--- config.mk ---
export PLATFORM = ihp-sg13g2
export DESIGN_NAME = alu_rs_sched
export DESIGN_NICKNAME = d
export VERILOG_FILES = /design/src/rtl/alu_rs_sched_pkg.sv /design/src/rtl/alu_rs_sched_pick.sv /design/src/rtl/alu_rs_sched.sv
export SDC_FILE = /design/constraint.sdc
export NUM_CORES = 2
export LEC_CHECK = 0
export BUFFER_PORTS_ARGS = -buffer_cell sg13g2_buf_4
export CORE_MARGIN = 20
export CORE_UTILIZATION = 60
export CTS_CLUSTER_SIZE = 8
export DETAILED_ROUTE_END_ITERATION = 8
export PLACE_DENSITY = 0.9
export RECOVER_POWER = 100
export SLEW_MARGIN = 25
export SYNTH_ARGS = -nofsm -noshare
export SYNTH_HDL_FRONTEND = slang
export SYNTH_SLANG_ARGS = --single-unit
--- constraint.sdc ---
create_clock -name clk -period 2.4 [get_ports clk]
set_clock_uncertainty 0.05 [all_clocks]
set_input_delay 0.12 -clock clk [delete_from_list [all_inputs] [get_ports clk]]
set_output_delay 0.12 -clock clk [all_outputs]
set_load 0.005 [all_outputs]
--- src/rtl/alu_rs_sched_pkg.sv ---
// Shared types and constants for the ALU reservation-station scheduler.
// The opcode values are the common encoding used by decoder and ALU.
package alu_rs_sched_pkg;

  localparam int RS_SIZE_DEF   = 8;
  localparam int ROB_IDX_W_DEF = 4;
  localparam int OPT_W_DEF     = 6;

  localparam logic TRUE  = 1'b1;
  localparam logic FALSE = 1'b0;

  typedef logic [31:0]              WORD_TP;
  typedef logic [ROB_IDX_W_DEF-1:0] ROB_IDX_TP;

  localparam WORD_TP ZERO_WORD = '0;

  typedef enum logic [OPT_W_DEF-1:0] {
    OPT_NONE = 6'd0,
    OPT_ADD  = 6'd1,
    OPT_SUB  = 6'd2,
    OPT_ADDI = 6'd3,
    OPT_AND  = 6'd4,
    OPT_OR   = 6'd5,
    OPT_XOR  = 6'd6,
    OPT_BEQ  = 6'd7,
    OPT_BNE  = 6'd8,
    OPT_BLT  = 6'd9
  } opt_e;

endpackage

--- src/rtl/alu_rs_sched_pick.sv ---
// Find-first-set over a bit vector: lowest set index plus a found flag.
module rs_pick #(
  parameter int N = 8,
  localparam int IW = $clog2(N)
) (
  input  logic [N-1:0]  i_vec,
  output logic [IW-1:0] o_idx,
  output logic          o_found
);

  // Scanning high-to-low lets the lowest set bit overwrite the others.
  always_comb begin
    o_idx   = '0;
    o_found = 1'b0;
    for (int i = N - 1; i >= 0; i--) begin
      if (i_vec[i]) begin
        o_idx   = IW'(i);
        o_found = 1'b1;
      end
    end
  end

endmodule

--- src/rtl/alu_rs_sched.sv ---
// Reservation station feeding the integer ALU: holds dispatched uops until
// both operands arrive via the CDB, then issues one per cycle to the ALU.
module alu_rs_sched
  import alu_rs_sched_pkg::*;
#(
  parameter int RS_SIZE   = RS_SIZE_DEF,
  parameter int ROB_IDX_W = ROB_IDX_W_DEF,
  parameter int OPT_W     = OPT_W_DEF
) (
  input  logic                 clk,
  input  logic                 rst,
  input  logic                 rdy,
  input  logic                 rob_flush,
  input  logic                 disp_en,
  input  logic [OPT_W-1:0]     disp_opt,
  input  logic [31:0]          disp_val1,
  input  logic [31:0]          disp_val2,
  input  logic                 disp_q1_busy,
  input  logic                 disp_q2_busy,
  input  logic [ROB_IDX_W-1:0] disp_q1,
  input  logic [ROB_IDX_W-1:0] disp_q2,
  input  logic [31:0]          disp_imm,
  input  logic [ROB_IDX_W-1:0] disp_rob_idx,
  output logic                 rs_full,
  input  logic                 cdb_alu_valid,
  input  logic                 cdb_lsb_valid,
  input  logic [ROB_IDX_W-1:0] cdb_alu_src,
  input  logic [ROB_IDX_W-1:0] cdb_lsb_src,
  input  logic [31:0]          cdb_alu_val,
  input  logic [31:0]          cdb_lsb_val,
  output logic                 alu_en,
  output logic [OPT_W-1:0]     alu_opt,
  output logic [31:0]          alu_val1,
  output logic [31:0]          alu_val2,
  output logic [31:0]          alu_imm,
  output logic [ROB_IDX_W-1:0] alu_rob_idx
);

  localparam int IW = $clog2(RS_SIZE);

  logic [RS_SIZE-1:0]   r_valid;
  logic [RS_SIZE-1:0]   r_q1b;
  logic [RS_SIZE-1:0]   r_q2b;
  logic [OPT_W-1:0]     r_opt [RS_SIZE];
  WORD_TP               r_v1  [RS_SIZE];
  WORD_TP               r_v2  [RS_SIZE];
  WORD_TP               r_imm [RS_SIZE];
  logic [ROB_IDX_W-1:0] r_q1  [RS_SIZE];
  logic [ROB_IDX_W-1:0] r_q2  [RS_SIZE];
  logic [ROB_IDX_W-1:0] r_rob [RS_SIZE];

  logic [RS_SIZE-1:0] w_ready;
  logic [IW-1:0]      w_free_idx;
  logic               w_free_found;
  logic [IW-1:0]      w_rdy_idx;
  logic               w_rdy_found;
  logic               w_dispatch;
  logic               w_d_q1b;
  logic               w_d_q2b;
  WORD_TP             w_d_v1;
  WORD_TP             w_d_v2;

  // Readiness uses start-of-cycle busy bits, so a same-cycle wakeup waits a cycle.
  assign w_ready    = r_valid & ~r_q1b & ~r_q2b;
  assign rs_full    = &r_valid;
  assign w_dispatch = disp_en & w_free_found & ~rob_flush & rdy;

  rs_pick #(.N(RS_SIZE)) u_pick_free (
    .i_vec   (~r_valid),
    .o_idx   (w_free_idx),
    .o_found (w_free_found)
  );

  rs_pick #(.N(RS_SIZE)) u_pick_ready (
    .i_vec   (w_ready),
    .o_idx   (w_rdy_idx),
    .o_found (w_rdy_found)
  );

  // Capture a same-cycle broadcast for operands that are still pending at dispatch.
  always_comb begin
    w_d_v1  = disp_val1;
    w_d_q1b = disp_q1_busy;
    w_d_v2  = disp_val2;
    w_d_q2b = disp_q2_busy;
    if (disp_q1_busy) begin
      if (cdb_alu_valid && cdb_alu_src == disp_q1) begin
        w_d_v1  = cdb_alu_val;
        w_d_q1b = 1'b0;
      end else if (cdb_lsb_valid && cdb_lsb_src == disp_q1) begin
        w_d_v1  = cdb_lsb_val;
        w_d_q1b = 1'b0;
      end
    end
    if (disp_q2_busy) begin
      if (cdb_alu_valid && cdb_alu_src == disp_q2) begin
        w_d_v2  = cdb_alu_val;
        w_d_q2b = 1'b0;
      end else if (cdb_lsb_valid && cdb_lsb_src == disp_q2) begin
        w_d_v2  = cdb_lsb_val;
        w_d_q2b = 1'b0;
      end
    end
  end

  always_ff @(posedge clk) begin
    if (rst) begin
      r_valid     <= '0;
      alu_en      <= FALSE;
      alu_opt     <= '0;
      alu_val1    <= ZERO_WORD;
      alu_val2    <= ZERO_WORD;
      alu_imm     <= ZERO_WORD;
      alu_rob_idx <= '0;
    end else if (rdy) begin
      if (rob_flush) begin
        r_valid <= '0;
        alu_en  <= FALSE;
      end else begin
        for (int i = 0; i < RS_SIZE; i++) begin
          if (r_valid[i] && r_q1b[i]) begin
            if (cdb_alu_valid && cdb_alu_src == r_q1[i]) begin
              r_v1[i]  <= cdb_alu_val;
              r_q1b[i] <= 1'b0;
            end else if (cdb_lsb_valid && cdb_lsb_src == r_q1[i]) begin
              r_v1[i]  <= cdb_lsb_val;
              r_q1b[i] <= 1'b0;
            end
          end
          if (r_valid[i] && r_q2b[i]) begin
            if (cdb_alu_valid && cdb_alu_src == r_q2[i]) begin
              r_v2[i]  <= cdb_alu_val;
              r_q2b[i] <= 1'b0;
            end else if (cdb_lsb_valid && cdb_lsb_src == r_q2[i]) begin
              r_v2[i]  <= cdb_lsb_val;
              r_q2b[i] <= 1'b0;
            end
          end
        end

        if (w_rdy_found) begin
          alu_en              <= TRUE;
          alu_opt             <= r_opt[w_rdy_idx];
          alu_val1            <= r_v1[w_rdy_idx];
          alu_val2            <= r_v2[w_rdy_idx];
          alu_imm             <= r_imm[w_rdy_idx];
          alu_rob_idx         <= r_rob[w_rdy_idx];
          r_valid[w_rdy_idx]  <= 1'b0;
        end else begin
          alu_en <= FALSE;
        end

        // The free slot was invalid at cycle start, so it never collides with issue or wakeup.
        if (w_dispatch) begin
          r_valid[w_free_idx] <= 1'b1;
          r_opt[w_free_idx]   <= disp_opt;
          r_v1[w_free_idx]    <= w_d_v1;
          r_v2[w_free_idx]    <= w_d_v2;
          r_q1b[w_free_idx]   <= w_d_q1b;
          r_q2b[w_free_idx]   <= w_d_q2b;
          r_q1[w_free_idx]    <= disp_q1;
          r_q2[w_free_idx]    <= disp_q2;
          r_imm[w_free_idx]   <= disp_imm;
          r_rob[w_free_idx]   <= disp_rob_idx;
        end
      end
    end
  end

endmodule

## Word-level counts from Yosys, hierarchy flattened

Memories as Yosys holds them, arrays and structs flattened. A register that Yosys moved wholly into a read port is not among the register bits.
Index checks and enable logic that the tools add are counted.

| operators by class | value |
|---|---|
| bitwise gates (word level) | 29 |
| reductions and logical operators | 57 |
| mux-type cells | 385 |
| equal/unequal tests | 36 |
| $lt $le $gt $ge | 4 |

Operators with widths:

| kind | count |
|---|---|
| $mux W32 | 22 |
| $mux W1 | 335 |
| $eq A4 B4 Y1 | 36 |
| $mux W8 | 8 |
| $logic_and A1 B1 Y1 | 54 |
| $mux W3 | 16 |
| $not A8 Y8 | 4 |
| $and A8 B8 Y8 | 3 |
| $bwmux W8 | 2 |
| $or A1 B1 Y1 | 16 |
| $lt A3 B4 Y1 const B | 2 |
| $or A8 B8 Y8 | 1 |
| $reduce_and A8 Y1 | 1 |
| $demux W1 S3 | 2 |
| $ge A3 B1 Y1 const B | 2 |
| $reduce_and A3 Y1 | 2 |
| $and A1 B1 Y1 | 3 |
| $not A1 Y1 | 2 |

| storage, ports and cells | value |
|---|---|
| memories kept | 7 |
| word-level logic and storage cells | 522 |
| flip-flop bits (word level) | 25 |
| memory bits (writable) | 912 |
| bits of input ports | 195 |
| output and inout port bits | 108 |

Memory list:

| memory | words | bits a word | rd ports | clocked after Yosys merged registers in | wr ports | line | RTL |
|---|---|---|---|---|---|---|---|
| r_imm | 8 | 32 | 1 | 1 | 1 | alu_rs_sched.sv:47 | `WORD_TP r_imm [RS_SIZE];` |
| r_v1 | 8 | 32 | 1 | 1 | 9 | alu_rs_sched.sv:45 | `WORD_TP r_v1 [RS_SIZE];` |
| r_v2 | 8 | 32 | 1 | 1 | 9 | alu_rs_sched.sv:46 | `WORD_TP r_v2 [RS_SIZE];` |
| r_opt | 8 | 6 | 1 | 1 | 1 | alu_rs_sched.sv:44 | `logic [OPT_W-1:0] r_opt [RS_SIZE];` |
| r_q1 | 8 | 4 | 8 | 0 | 1 | alu_rs_sched.sv:48 | `logic [ROB_IDX_W-1:0] r_q1 [RS_SIZE];` |
| r_q2 | 8 | 4 | 8 | 0 | 1 | alu_rs_sched.sv:49 | `logic [ROB_IDX_W-1:0] r_q2 [RS_SIZE];` |
| 1 more memories | -- | -- | -- | -- | -- | -- |  |

## Depth between registers and ports, before layout

| depth | value |
|---|---|
| depth in word-level cells | 24 |
| mapped depth | 14 |
| mapped depth without buffers | 7 |

## Cells and area by module

Synthesis repeated with hierarchy kept, for this count alone.

| unflattened totals | value |
|---|---|
| cell total of the unflattened synthesis | 6540 |
| area total of the unflattened synthesis | 115910.8 µm² |

By module, submodules not included:

| module | instances | cells each | area each (µm²) | sequential area each (µm²) |
|---|---|---|---|---|
| alu_rs_sched | 1 | 6508 | 115602.4 | 51095.3 |
| rs_pick | 2 | 16 | 154.2 | 0.0 |

## Worst setup path before layout

No wires, ideal clock.

| timing | value |
|---|---|
| path type | register to register |
| from | register r_valid[3] |
| to | register alu_val1[11], read port of r_v1 |
| arrival | 1.466 ns |
| period minus slack after synthesis | 1.638 ns |
| stages on the path, launching flop included | 14 |
| setup slack | 0.762 ns |
| library setup time | 0.122 ns |
| data required time | 2.228 ns |
| path through | dfrbpq_1 buf_16 nor2b_2 buf_8 nand2_2 buf_8 a221oi_1 a21o_2 buf_8 buf_16 buf_16 mux2_1 a221oi_1 nor2_1 |

| on the way | value |
|---|---|
| word-level cells in the longest chain between the ends | 7 |
| elaborated cells on any way between the ends | 11 |

Ends and longest elaborated chain:

| what | line | RTL |
|---|---|---|
| from (decl) | alu_rs_sched.sv:41 | `logic [RS_SIZE-1:0] r_valid;` |
| from (signal assigned) | alu_rs_sched.sv:108 | `r_valid <= '0;` |
| from (signal assigned) | alu_rs_sched.sv:117 | `r_valid <= '0;` |
| from (signal, indexed assignment) | alu_rs_sched.sv:148 | `r_valid[w_rdy_idx] <= 1'b0;` |
| $and A8 B8 Y8 (*) (2 in series) | alu_rs_sched.sv:64 | `assign w_ready = r_valid & ~r_q1b & ~r_q2b;` |
| $mux W1 (4 in series) | alu_rs_sched_pick.sv:16 | `if (i_vec[i]) begin` |
| $reduce_and A3 Y1 (no source line) | -- |  |
| to (decl) | alu_rs_sched.sv:33 | `output logic [31:0] alu_val1,` |

Every way passes the cells marked *; elsewhere a longest branch is shown, timed or not.
A chain may end at the register's enable or synchronous reset.

==> flow_summary.html <==
<table>
<tr><th>Metric</th><th>Value</th></tr>
<tr><th colspan="2">Outcome</th></tr>
<tr><td>Result of the run</td><td>finished with violations</td></tr>
<tr><td>Failing checks</td><td>fanout limit, setup timing</td></tr>
<tr><th colspan="2">STA</th></tr>
<tr><td>Fmax</td><td>399 MHz</td></tr>
<tr><td>Max-fanout violation count</td><td>2</td></tr>
<tr><td>Setup Viol. Count Final</td><td>11</td></tr>
<tr><td>Count of pins over their slew limit</td><td>0</td></tr>
<tr><td>Setup slack of the critical path after layout</td><td>-109 ps</td></tr>
<tr><td>Worst relative slew slack</td><td>0.684</td></tr>
<tr><td>Total count of hold-check failures in the final report</td><td>0</td></tr>
<tr><td>Actual transition at the worst max-transition pin</td><td>793 ps</td></tr>
<tr><td>Final period utilization</td><td>1.05</td></tr>
<tr><td>Post-Route Hold Slack</td><td>80.7 ps</td></tr>
<tr><td>Min cycle time layout</td><td>2510 ps</td></tr>
<tr><th colspan="2">Place</th></tr>
<tr><td>Dpl hpwl</td><td>284000 µm</td></tr>
<tr><td>Dpl cells</td><td>8534</td></tr>
<tr><td>Count of input and output buffers</td><td>302</td></tr>
<tr><td>Gp weighted congestion</td><td>0.666</td></tr>
<tr><td>Post-Place Setup Slack</td><td>98.2 ps</td></tr>
<tr><td>Post-detailed-placement cell area</td><td>128000 µm²</td></tr>
<tr><th colspan="2">Detailed routing</th></tr>
<tr><td>Average via count per standard cell</td><td>7.60</td></tr>
<tr><td>Metal2 WL</td><td>156000 µm</td></tr>
<tr><td>Wire length reported by the detailed router</td><td>392000 µm</td></tr>
<tr><td>1st-pass router iterations</td><td>6</td></tr>
<tr><td>Total DRC errors in the routed layout</td><td>0</td></tr>
<tr><td>Metal4 WL post-DR</td><td>67500 µm</td></tr>
<tr><td>Count of vias placed by the detailed router</td><td>67590</td></tr>
<tr><td>Remaining number of nets flagged by the antenna check after routing</td><td>0</td></tr>
<tr><td>Routed wire length on Metal3</td><td>159000 µm</td></tr>
<tr><td>Average wire length per cell after detail routing</td><td>44.1 µm</td></tr>
<tr><td>1st-iter DRT viols</td><td>9167</td></tr>
<tr><th colspan="2">Cells and area</th></tr>
<tr><td>NumNets Final</td><td>9071</td></tr>
<tr><td>Final cell area excluding filler cells</td><td>139000 µm²</td></tr>
<tr><td>Syn-to-layout area delta</td><td>16.8%</td></tr>
<tr><td>Final core utilization</td><td>0.706</td></tr>
<tr><td>Filler Cell Count</td><td>7970</td></tr>
<tr><td>Most frequent cells in the layout</td><td>1043 x sg13g2_dfrbpq_1, 1043 x sg13g2_tiehi, 980 x sg13g2_buf_1, 854 x sg13g2_mux2_1, 852 x sg13g2_o21ai_1</td></tr>
<tr><td>Share of cells above drive strength 1</td><td>0.0747</td></tr>
<tr><td>Final non-filler cell total</td><td>8890</td></tr>
<tr><th colspan="2">Logic synthesis</th></tr>
<tr><td>Count of different cell masters after synthesis</td><td>40</td></tr>
<tr><td>Yosys Warn Count</td><td>1</td></tr>
<tr><td>Post-synth top flop</td><td>sg13g2_dfrbpq_1</td></tr>
<tr><td>Sequential element share of the synthesized area</td><td>0.429</td></tr>
<tr><td>Summed instance area of the synthesized netlist</td><td>119000 µm²</td></tr>
<tr><td>Seq cells post-synth</td><td>1043</td></tr>
<tr><td>Synth Instances</td><td>6952</td></tr>
<tr><td>Mean cell area of the mapped netlist</td><td>17.1 µm²</td></tr>
<tr><th colspan="2">Flow run</th></tr>
<tr><td>Total of max-cap violations</td><td>0</td></tr>
<tr><th colspan="2">Power</th></tr>
<tr><td>Fraction of power spent switching nets</td><td>0.181</td></tr>
<tr><td>Peak supply drop</td><td>7.54 mV</td></tr>
<tr><td>Cell-internal power</td><td>0.0370 W</td></tr>
<tr><td>Static leakage</td><td>4740 nW</td></tr>
<tr><td>Power density relative to cell area</td><td>325 nW/µm²</td></tr>
<tr><td>Proportion of power drawn by combinational gates</td><td>0.072</td></tr>
<tr><td>Register share of total power</td><td>0.550</td></tr>
<tr><td>Switching power</td><td>0.00821 W</td></tr>
<tr><td>Clk network pwr share</td><td>0.378</td></tr>
<tr><th colspan="2">Worst hold path</th></tr>
<tr><td>Type of the tightest min-delay check</td><td>primary input to flop</td></tr>
<tr><td>Hold path cells</td><td>4</td></tr>
<tr><td>Hold wc startpoint</td><td>disp_val2[0]</td></tr>
<tr><td>Capture endpoint of the worst hold path</td><td>r_v2[0][0]</td></tr>
<tr><th colspan="2">Floorplanning</th></tr>
<tr><td>Core footprint</td><td>197000 µm²</td></tr>
<tr><td>Cell row count</td><td>117</td></tr>
<tr><td>Die Ht</td><td>485 µm</td></tr>
<tr><td>IO Pins</td><td>303</td></tr>
<tr><td>Total number of tap cells</td><td>0</td></tr>
<tr><td>Initial Util</td><td>0.605</td></tr>
<tr><td>Die footprint</td><td>236000 µm²</td></tr>
<tr><td>Die X-Extent</td><td>485 µm</td></tr>
<tr><th colspan="2">Setup path</th></tr>
<tr><td>Worst Setup Path Type</td><td>primary input to flop</td></tr>
<tr><td>Startpoint of the lowest-slack register-to-register path</td><td>r_valid[3]</td></tr>
<tr><td>Element type at the critical path start</td><td>primary input</td></tr>
<tr><td>Endpoint arrival time on the critical path</td><td>2760 ps</td></tr>
<tr><td>R2r worst-path depth</td><td>12</td></tr>
<tr><td>Crit. End Element</td><td>flop</td></tr>
<tr><td>Data required, critical path</td><td>2650 ps</td></tr>
<tr><td>Setup slack of the most critical reg-to-reg path</td><td>-80 ps</td></tr>
<tr><td>Top fanout value on the critical path</td><td>8</td></tr>
<tr><td>R2R Path End</td><td>r_v2[4][29]</td></tr>
<tr><th colspan="2">Clock tree</th></tr>
<tr><td>Bufs on Longest Clock Path</td><td>4</td></tr>
<tr><td>Number of H-tree levels</td><td>5</td></tr>
<tr><td>Worst-skew pair later-pin latency</td><td>440 ps</td></tr>
<tr><td>Clock transition time at the flip-flop clock pins of the worst setup and hold paths</td><td>20 ps</td></tr>
<tr><td>Number of buffers created by CTS</td><td>180</td></tr>
<tr><td>Sink count of the clock tree</td><td>1043</td></tr>
<tr><td>Clock tree from TritonCTS</td><td>built</td></tr>
<tr><td>Root buffer cell</td><td>sg13g2_buf_16</td></tr>
<tr><th colspan="2">GRT</th></tr>
<tr><td>Leftover overflow at the end of global routing</td><td>0</td></tr>
<tr><td>Largest net degree at the start of global routing</td><td>17</td></tr>
<tr><td>Metal3 GRT Util</td><td>0.307</td></tr>
<tr><td>Routing layer with the top usage in global route</td><td>Metal2</td></tr>
<tr><td>Antenna violations before repair</td><td>1</td></tr>
<tr><td>GR Util All Layers</td><td>0.205</td></tr>
<tr><td>Vias in the first global route</td><td>62143</td></tr>
<tr><td>Global routing Metal4 resource utilization</td><td>0.0634</td></tr>
<tr><td>Metal2 demand-to-capacity share in global routing</td><td>0.460</td></tr>
<tr><td>First-pass GRT wire length</td><td>544000 µm</td></tr>
</table>
final cells by class:
type / count / area (µm²) / share of cell area
multi-input combinational: 4879 / 54800 / 0.394
sequential: 1043 / 51100 / 0.368
timing repair buffer: 1648 / 16700 / 0.120
clock buffer: 184 / 8350 / 0.0600
tie: 1043 / 7570 / 0.0544
inverter: 81 / 443 / 0.00318
antenna: 12 / 65.3 / 0.000470
worst max path at each step:
stage	from	slack (ps)	end	cells past startpoint
global route	r_q2[2][1]	-2	r_v2[2][18]	10
finish	rdy	-110	r_v1[1][9]	14
CTS	r_valid[4]	30	alu_imm[7]	9
detailed placement	cdb_alu_src[1]	100	r_v1[3][3]	13
floorplan	r_valid[3]	760	alu_val1[11]	13
global placement	cdb_alu_src[1]	150	r_v1[3][3]	13
metrics by stage:
stage	power [W]	TNS, ps
5_1_grt	0.0458	-2.06
6_report	0.0452	-842
3_5_place_dp	0.0279	0
3_3_place_gp	0.0277	0
4_1_cts	0.0447	0
2_1_floorplan	0.0269	0
cell usage after synthesis (all sizes together), types with 47 or more instances:
master	instances	area share
a21oi	592	0.045
nand4	47	0.0043
nor3	54	0.0042
xor2	99	0.012
buf	948	0.11
and2	82	0.0062
nor2	270	0.017
and3	91	0.0097
nand3	113	0.0086
o21ai	852	0.065
or2	76	0.0058
dfrbpq	1043	0.43
a21o	275	0.029
a22oi	315	0.029
mux2	854	0.13
nand3b	140	0.015
nand2	551	0.034
nand2b	218	0.017
inv	81	0.0037
a221oi	107	0.013
critical path: stages:
cell	delay (ps)
sg13g2_dlygate4sd3_1	350
sg13g2_buf_4	110
sg13g2_nand2b_2	70
sg13g2_nor2_2	170
sg13g2_buf_1	230
sg13g2_buf_1	200
sg13g2_nand3_1	150
sg13g2_a21oi_1	100
sg13g2_buf_1	400
sg13g2_buf_1	280
sg13g2_buf_1	270
sg13g2_nor2_1	90
sg13g2_a21oi_1	90
sg13g2_mux2_1	120
power groups by stage:
stage	sequential (W)	combinational [W]	clock (W)
3_5_place_dp	0.0250	0.00283	0
4_1_cts	0.0249	0.00306	0.0168
2_1_floorplan	0.0249	0.00201	0
6_report	0.0249	0.00325	0.0171
5_1_grt	0.0249	0.00343	0.0175
3_3_place_gp	0.0250	0.00272	0
metal layers:
layer   vias to the layer above  share of wire
Metal2                    31329           0.40
Metal4                      739           0.17
Metal3                     7442           0.41
Metal1                    28080              -
Metal5                        -          0.025
registers in the layout, indices dropped and copies added, names as in the netlist:
name         count
r_imm          256
r_q1            32
alu_val2        32
r_v2           256
r_q2b            8
r_opt           48
r_v1           256
r_q1b            8
r_rob           32
r_q2            32
r_valid          8
alu_opt          6
alu_rob_idx      4
alu_imm         32
alu_en           1
alu_val1        32
cells by family after synthesis:
kind of cell / share of synthesized area
compound gates: 0.181
xor+xnor: 0.0176
buf+inv: 0.110
flops: 0.429
mux: 0.130
other cells: 0.0000610
simple gates: 0.131
timing repair:
item,CTS,global route
gates resized for setup,0,5
setup endpoints to repair,0,16
hold endpoints to repair,494,9
setup buffers,0,6
hold buffers,147,7
No activity file was read; power rests on OpenSTA's default activity.
